**src/rtl/div_pkg.sv**
```systemverilog
// Shared encodings for the iterative RV32M divider: op codes, FSM states and
// the divide-by-zero quotient pattern.
package div_pkg;

    localparam int DIV_XLEN = 32;

    localparam logic [1:0] OP_DIV  = 2'b00;
    localparam logic [1:0] OP_DIVU = 2'b01;
    localparam logic [1:0] OP_REM  = 2'b10;
    localparam logic [1:0] OP_REMU = 2'b11;

    typedef enum logic [1:0] {
        S_IDLE = 2'd0,
        S_CALC = 2'd1,
        S_FIX  = 2'd2
    } div_state_e;

    localparam logic [DIV_XLEN-1:0] DIV_ZERO_Q = '1;

    // op[0]=0 selects the signed variants (DIV, REM); op[1]=1 returns the remainder
    function automatic logic op_is_signed(input logic [1:0] op);
        return ~op[0];
    endfunction

endpackage

```
**src/rtl/div_if.sv**
```systemverilog
// Execute-stage request/response bundle between the pipeline and div_unit.
interface div_if #(
    parameter int XLEN = 32
);
    logic            start;
    logic [1:0]      op;
    logic [XLEN-1:0] dividend;
    logic [XLEN-1:0] divisor;
    logic            flush;
    logic            busy;
    logic            done;
    logic [XLEN-1:0] result;

    modport master (
        output start, op, dividend, divisor, flush,
        input  busy, done, result
    );

    modport slave (
        input  start, op, dividend, divisor, flush,
        output busy, done, result
    );
endinterface

```
**src/rtl/div_step.sv**
```systemverilog
// One restoring shift-subtract step: shift the next dividend bit into the
// partial remainder and subtract the divisor if it fits.
module div_step #(
    parameter int XLEN = 32
) (
    input  logic [XLEN-1:0] rem_i,
    input  logic            quo_msb_i,
    input  logic [XLEN-1:0] divisor_i,
    output logic [XLEN-1:0] rem_o,
    output logic            q_bit_o
);
    logic [XLEN:0] shifted;
    logic [XLEN:0] trial;

    // rem_i < divisor_i holds between steps, so the XLEN+1 bit MSB is a true sign
    assign shifted = {rem_i, quo_msb_i};
    assign trial   = shifted - {1'b0, divisor_i};
    assign q_bit_o = ~trial[XLEN];
    assign rem_o   = q_bit_o ? trial[XLEN-1:0] : shifted[XLEN-1:0];

endmodule

```
**src/rtl/div_unit.sv**
```systemverilog
// Iterative XLEN-bit divider for DIV/DIVU/REM/REMU: XLEN restoring steps plus
// a sign-fixup cycle. Define DIV_EARLY_OUT_EN to short-cut /0 and overflow.
module div_unit
    import div_pkg::*;
#(
    parameter int XLEN = DIV_XLEN
) (
    input  logic   clk,
    input  logic   rst_n,
    div_if.slave   bus
);
    localparam int CNT_W = $clog2(XLEN) + 1;

    div_state_e       state_q, state_d;
    logic [1:0]       op_q, op_d;
    logic             neg_q_q, neg_q_d;
    logic             neg_r_q, neg_r_d;
    logic [XLEN-1:0]  rem_q, rem_d;
    logic [XLEN-1:0]  quo_q, quo_d;
    logic [XLEN-1:0]  dvsr_q, dvsr_d;
    logic [CNT_W-1:0] cnt_q, cnt_d;
    logic [XLEN-1:0]  result_q, result_d;
    logic             done_q, done_d;

    logic [XLEN-1:0]  step_rem;
    logic             step_q;
    logic             sgn, neg_a, neg_b;
    logic [XLEN-1:0]  abs_a, abs_b;
    logic [XLEN-1:0]  q_fix, r_fix;
`ifdef DIV_EARLY_OUT_EN
    logic             div_zero, sgn_ovf;
`endif

    div_step #(.XLEN(XLEN)) u_step (
        .rem_i     (rem_q),
        .quo_msb_i (quo_q[XLEN-1]),
        .divisor_i (dvsr_q),
        .rem_o     (step_rem),
        .q_bit_o   (step_q)
    );

    // -2^(XLEN-1) negates to itself, which is already the right unsigned magnitude
    assign sgn   = op_is_signed(bus.op);
    assign neg_a = sgn & bus.dividend[XLEN-1];
    assign neg_b = sgn & bus.divisor[XLEN-1];
    assign abs_a = neg_a ? -bus.dividend : bus.dividend;
    assign abs_b = neg_b ? -bus.divisor  : bus.divisor;

`ifdef DIV_EARLY_OUT_EN
    assign div_zero = (bus.divisor == '0);
    assign sgn_ovf  = sgn && (bus.dividend == {1'b1, {(XLEN-1){1'b0}}}) &&
                      (bus.divisor == '1);
`endif

    // A zero divisor yields all-ones naturally; negating it would break the RISC-V result
    assign q_fix = (neg_q_q && (dvsr_q != '0)) ? -quo_q : quo_q;
    assign r_fix = neg_r_q ? -rem_q : rem_q;

    always_comb begin
        state_d  = state_q;
        op_d     = op_q;
        neg_q_d  = neg_q_q;
        neg_r_d  = neg_r_q;
        rem_d    = rem_q;
        quo_d    = quo_q;
        dvsr_d   = dvsr_q;
        cnt_d    = cnt_q;
        result_d = result_q;
        done_d   = 1'b0;

        unique case (state_q)
            S_IDLE: begin
                if (bus.start && !bus.flush) begin
                    op_d    = bus.op;
                    neg_q_d = neg_a ^ neg_b;
                    neg_r_d = neg_a;
                    rem_d   = '0;
                    quo_d   = abs_a;
                    dvsr_d  = abs_b;
                    cnt_d   = CNT_W'(XLEN);
                    state_d = S_CALC;
`ifdef DIV_EARLY_OUT_EN
                    if (div_zero) begin
                        quo_d   = {XLEN{DIV_ZERO_Q[0]}};
                        rem_d   = abs_a;
                        state_d = S_FIX;
                    end else if (sgn_ovf) begin
                        quo_d   = {1'b1, {(XLEN-1){1'b0}}};
                        rem_d   = '0;
                        neg_q_d = 1'b0;
                        state_d = S_FIX;
                    end
`endif
                end
            end
            S_CALC: begin
                if (bus.flush) begin
                    state_d = S_IDLE;
                end else begin
                    rem_d = step_rem;
                    quo_d = {quo_q[XLEN-2:0], step_q};
                    cnt_d = cnt_q - 1'b1;
                    if (cnt_q == CNT_W'(1)) state_d = S_FIX;
                end
            end
            S_FIX: begin
                state_d = S_IDLE;
                if (!bus.flush) begin
                    result_d = op_q[1] ? r_fix : q_fix;
                    done_d   = 1'b1;
                end
            end
            default: state_d = S_IDLE;
        endcase
    end

    always_ff @(posedge clk or negedge rst_n) begin
        if (!rst_n) begin
            state_q  <= S_IDLE;
            op_q     <= '0;
            neg_q_q  <= 1'b0;
            neg_r_q  <= 1'b0;
            rem_q    <= '0;
            quo_q    <= '0;
            dvsr_q   <= '0;
            cnt_q    <= '0;
            result_q <= '0;
            done_q   <= 1'b0;
        end else begin
            state_q  <= state_d;
            op_q     <= op_d;
            neg_q_q  <= neg_q_d;
            neg_r_q  <= neg_r_d;
            rem_q    <= rem_d;
            quo_q    <= quo_d;
            dvsr_q   <= dvsr_d;
            cnt_q    <= cnt_d;
            result_q <= result_d;
            done_q   <= done_d;
        end
    end

    assign bus.busy   = (state_q != S_IDLE);
    assign bus.done   = done_q;
    assign bus.result = result_q;

endmodule

```
**src/flat_wrapper.sv**
```systemverilog
// flat-port wrapper written by rule: the top's interface ports become plain ports
module div_unit_flat import div_pkg::*;
#(
    parameter int XLEN = DIV_XLEN
)
  (clk, rst_n, bus_start, bus_op, bus_dividend, bus_divisor, bus_flush, bus_busy, bus_done, bus_result);
  div_if #(.XLEN(XLEN)) bus_i ();
  input  logic clk;
  input  logic rst_n;
  input wire logic [$bits(bus_i.start)-1:0] bus_start;
  input wire logic [$bits(bus_i.op)-1:0] bus_op;
  input wire logic [$bits(bus_i.dividend)-1:0] bus_dividend;
  input wire logic [$bits(bus_i.divisor)-1:0] bus_divisor;
  input wire logic [$bits(bus_i.flush)-1:0] bus_flush;
  output wire logic [$bits(bus_i.busy)-1:0] bus_busy;
  output wire logic [$bits(bus_i.done)-1:0] bus_done;
  output wire logic [$bits(bus_i.result)-1:0] bus_result;
  assign bus_i.start = bus_start;
  assign bus_i.op = bus_op;
  assign bus_i.dividend = bus_dividend;
  assign bus_i.divisor = bus_divisor;
  assign bus_i.flush = bus_flush;
  assign bus_busy = bus_i.busy;
  assign bus_done = bus_i.done;
  assign bus_result = bus_i.result;
  div_unit #(.XLEN(XLEN)) u_core (.clk(clk), .rst_n(rst_n), .bus(bus_i));
endmodule
```
**config.mk**
```make
export PLATFORM = ihp-sg13g2
export DESIGN_NAME = div_unit_flat
export DESIGN_NICKNAME = d
export VERILOG_FILES = /design/src/rtl/div_pkg.sv /design/src/rtl/div_if.sv /design/src/rtl/div_step.sv /design/src/rtl/div_unit.sv /design/src/flat_wrapper.sv
export SDC_FILE = /design/constraint.sdc
export NUM_CORES = 1
export LEC_CHECK = 0
export ABC_AREA = 1
export BUFFER_PORTS_ARGS = -buffer_cell sg13g2_buf_2
export CAP_MARGIN = 20
export CORE_ASPECT_RATIO = 0.5
export CORE_MARGIN = 24
export CORE_UTILIZATION = 55
export CTS_BUF_LIST = sg13g2_buf_4 sg13g2_buf_8
export DETAILED_ROUTE_END_ITERATION = 7
export GPL_ROUTABILITY_DRIVEN = 0
export PLACE_DENSITY = 0.73
export SLEW_MARGIN = 20
export SYNTH_ARGS = -nofsm -noshare
export SYNTH_HDL_FRONTEND = slang
export SYNTH_SLANG_ARGS = --single-unit
```
**constraint.sdc**
```tcl
create_clock -name clk -period 4.25 [get_ports clk]
set_input_delay 0.425 -clock clk [delete_from_list [all_inputs] [get_ports clk]]
set_output_delay 0.425 -clock clk [all_outputs]
set_load 0.005 [all_outputs]
```
==> impl_metrics.csv <==
group,metric,value,unit
floorplanning,start_util,0.571,
logic_synthesis,syn_nets,1538,
logic_synthesis,syn_area,18400,um^2
final_layout,fin_nets,1719,
clocking,ctsResizeCount,0,
worst_hold_path,hold_path.startpoint,"bus_divisor[31]",
clocking,cts_setup_buffers,0,
timing,clock_skew,0.00783,ns
setup_path,reg2reg_to,"u_core.rem_q[9]",
placed_design,dp_hpwl,33400,um
clocking,cts_hold_buf,0,
logic_synthesis,synth_cell_types,30,
setup_path,critPathLaunch,"u_core.dvsr_q[0]",
floorplanning,die_width,307,um
timing,worstMarginPinSlew,0.506,ns
floorplanning,fp.coreArea,32200,um^2
final_layout,utilization,0.639,
setup_path,arrival,3.64,ns
global_route,grt_overflow,0,
clocking,cts_made_buffers,49,
clocking,cts_sinks,140,
setup_path,crit_path_start_kind,"flop",
run,cap_viol_max_count,0,
route,drcViolationCount,0,
timing,setup_violations,0,
clocking,cts_root_buf,"buf_8",
worst_hold_path,hold-path-endpoint,"u_core.dvsr_q[31]",
global_route,antenna_found_initial,0,
route,drt-wirelength-per-cell,24.9,um
timing,slew_headroom,0.798,
final_layout,syn2layout_area_growth,12.0,%
setup_path,path_max_fanout,8,
logic_synthesis,yosysWarningCount,1,
route,wl_metal3,20000,um
global_route,track_usage,0.0998,
final_layout,layout_common_cells,"224 x nand2_1, 191 x a21oi_1, 170 x inv_1, 160 x o21ai_1, 149 x nor2_1",
floorplanning,die-height,177,um
route,metal4WireLength,1430,um
logic_synthesis,synth_area_leader_cell,"dfrbpq_1",
setup_path,worstSetupPathType,"flop to flop",
timing,timing.final.hold_violations,0,
logic_synthesis,postSynthAreaPerCell,12.5,um^2
route,routedLengthmetal2,19800,um
logic_synthesis,synth_seq_cells,140,
power_and_ir_drop,p_per_area,269,nW/um^2
setup_path,cpMaxStageDelayCell,"dfrbpq_1",
worst_hold_path,min_path_cells,3,
clocking,clkTransAtPathRegs,0.03,ns
floorplanning,ios,104,
timing,layout_worst_path_cycle_share,0.816,
timing,clock.fmax,0.288,GHz
route,drt_wl_total,41300,um
final_layout,final_layout_size_suffix_gt1_frac,0.120,
route,drt_iter0_drc,602,
logic_synthesis,yosysTopAreaCellShare,0.373,
placed_design,port_buffers,103,
clocking,cts_tree,"done",
logic_synthesis,synthTopCellsByArea,"dfrbpq_1 37%, a21oi_1 9.4%, nand2_1 8.8%",
global_route,grt_pass1_vias,10242,
timing,finalSetupTns,0,ns
setup_path,slowest_delay,0.19,ns
setup_path,r2r_cells,39,
final_layout,final_common_cell,"nand2_1",
worst_hold_path,timing.hold.worst.class,"input port to flop",
logic_synthesis,synthCells,1468,
outcome,status,"complete, but fails checks",
timing,drv_fanout,1,
floorplanning,rows,33,
global_route,grt_max_degree,17,
final_layout,diodes,0,
route,viasPerCell,6.13,
global_route,grt_pass1_wl,64800,um
setup_path,r2r_slack,0.78,ns
logic_synthesis,synth_seq_area_share,0.373,
floorplanning,taps,0,
timing,min_period,3.47,ns
route,dr.pass1.iters,4,
floorplanning,dieArea,54300,um^2
power_and_ir_drop,p_leak,0.824,uW
timing,rsz0062_at_grt,"no",
route,vias,10172,
clocking,htreeDepth,5,
timing,slew_violations,0,
clocking,cts_buffer_depth,3,
clocking,clock_latency,0.30,ns
setup_path,cpMostUsedCell,"nand2_1",
setup_path,required,4.42,ns
power_and_ir_drop,vdd_drop_max,0.00628,V
route,ant_nets,0,
setup_path,cp-end-kind,"flop",
setup_path,rr_startpoint,"u_core.dvsr_q[0]",
outcome,violations,"max-fanout violations",
final_layout,fillerInstances,1792,
-- final cells by class --
cell class                      instances  area [um^2]  area share
Sequential cell                       140         6860       0.333
Timing Repair Buffer                  213         1740      0.0844
Inverter                              169          940      0.0457
Multi-Input combinational cell       1076         9830       0.477
Clock buffer                           49         1160      0.0562
Clock inverter                         12         65.3     0.00317
-- synthesized netlist by cell type --
cell type / count
a21o_1: 14
buf_8: 6
nor2b_1: 14
and3_1: 1
nand2_1: 224
xor2_1: 15
nand3b_1: 22
xnor2_1: 55
nand3_1: 91
or2_1: 2
nand2b_1: 32
and2_1: 3
dfrbpq_1: 140
nand2_2: 6
nor4_1: 9
nand4_1: 5
buf_1: 62
buf_2: 9
inv_1: 158
nor2_2: 25
nor3_1: 18
buf_4: 6
a22oi_1: 29
a21oi_1: 191
inv_2: 11
mux2_1: 8
nor2_1: 149
o21ai_1: 160
a21oi_2: 1
nor3_2: 2
-- stage by stage --
step / hold WS (ns) / total power (uW) / area, um^2 / setup WS (ns) / std cells
floorplan: 0.271 / 3710 / 18400 / 1.18 / 1468
detailed placement: 0.290 / 4200 / 19400 / 0.600 / 1598
global route: 0.290 / 5850 / 20600 / 0.282 / 1659
CTS: 0.278 / 5510 / 20600 / 0.809 / 1659
global placement: 0.285 / 4140 / 19400 / 0.711 / 1598
finish: 0.296 / 5540 / 20600 / 0.782 / 1659
-- metal layers --
metal / vias to the layer above / GRT usage / share of wire
Metal1: 5316 / - / -
Metal2: 4572 / 0.225 / 0.48
Metal3: 284 / 0.177 / 0.49
Metal4: 0 / 0.00176 / 0.035
Metal5: - / 0 / 0
-- logic make-up after synthesis --
family,count (synthesis),share of synthesized area
xor+xnor,70,0.0553
mux,8,0.00790
simple gates,603,0.271
compound gates,395,0.201
buf+inv,252,0.0925
flops,140,0.373
-- worst max-delay path, delay by kind of cell, from the launching register on --
| family | cells | cell delay (ns) |
|---|---|---|
| AND/OR/NAND/NOR | 32 | 2.32 |
| AO/OA/AOI/OAI | 3 | 0.29 |
| flip-flops | 1 | 0.19 |
| buffers and inverters | 4 | 0.54 |
-- report_power, final --
part	internal, uW	total [uW]	switching [uW]
Sequential	2310	2600	288
Combinational	615	1640	1020
Clock	851	1310	455
Total	3770	5540	1760
-- registers in the layout, summed over array words and instances, names as in the netlist --
name,cells
u_core.cnt_q,6
u_core.neg_r_q,1
u_core.state_q,2
u_core.bus.done,1
u_core.op_q,1
u_core.neg_q_q,1
u_core.dvsr_q,32
u_core.quo_q,32
u_core.bus.result,32
u_core.rem_q,32
-- how the worst max path moves through the flow --
stage | to | slack (ns) | depth (start not counted)
after floorplan | u_core.dvsr_q[31] | 1.18 | 31
after global placement | u_core.quo_q[29] | 0.71 | 40
after detailed placement | u_core.quo_q[29] | 0.60 | 40
after CTS | u_core.rem_q[9] | 0.81 | 38
after global routing | u_core.rem_q[9] | 0.28 | 39
final | u_core.rem_q[9] | 0.78 | 39
No activity file was read; power rests on OpenSTA's default activity.
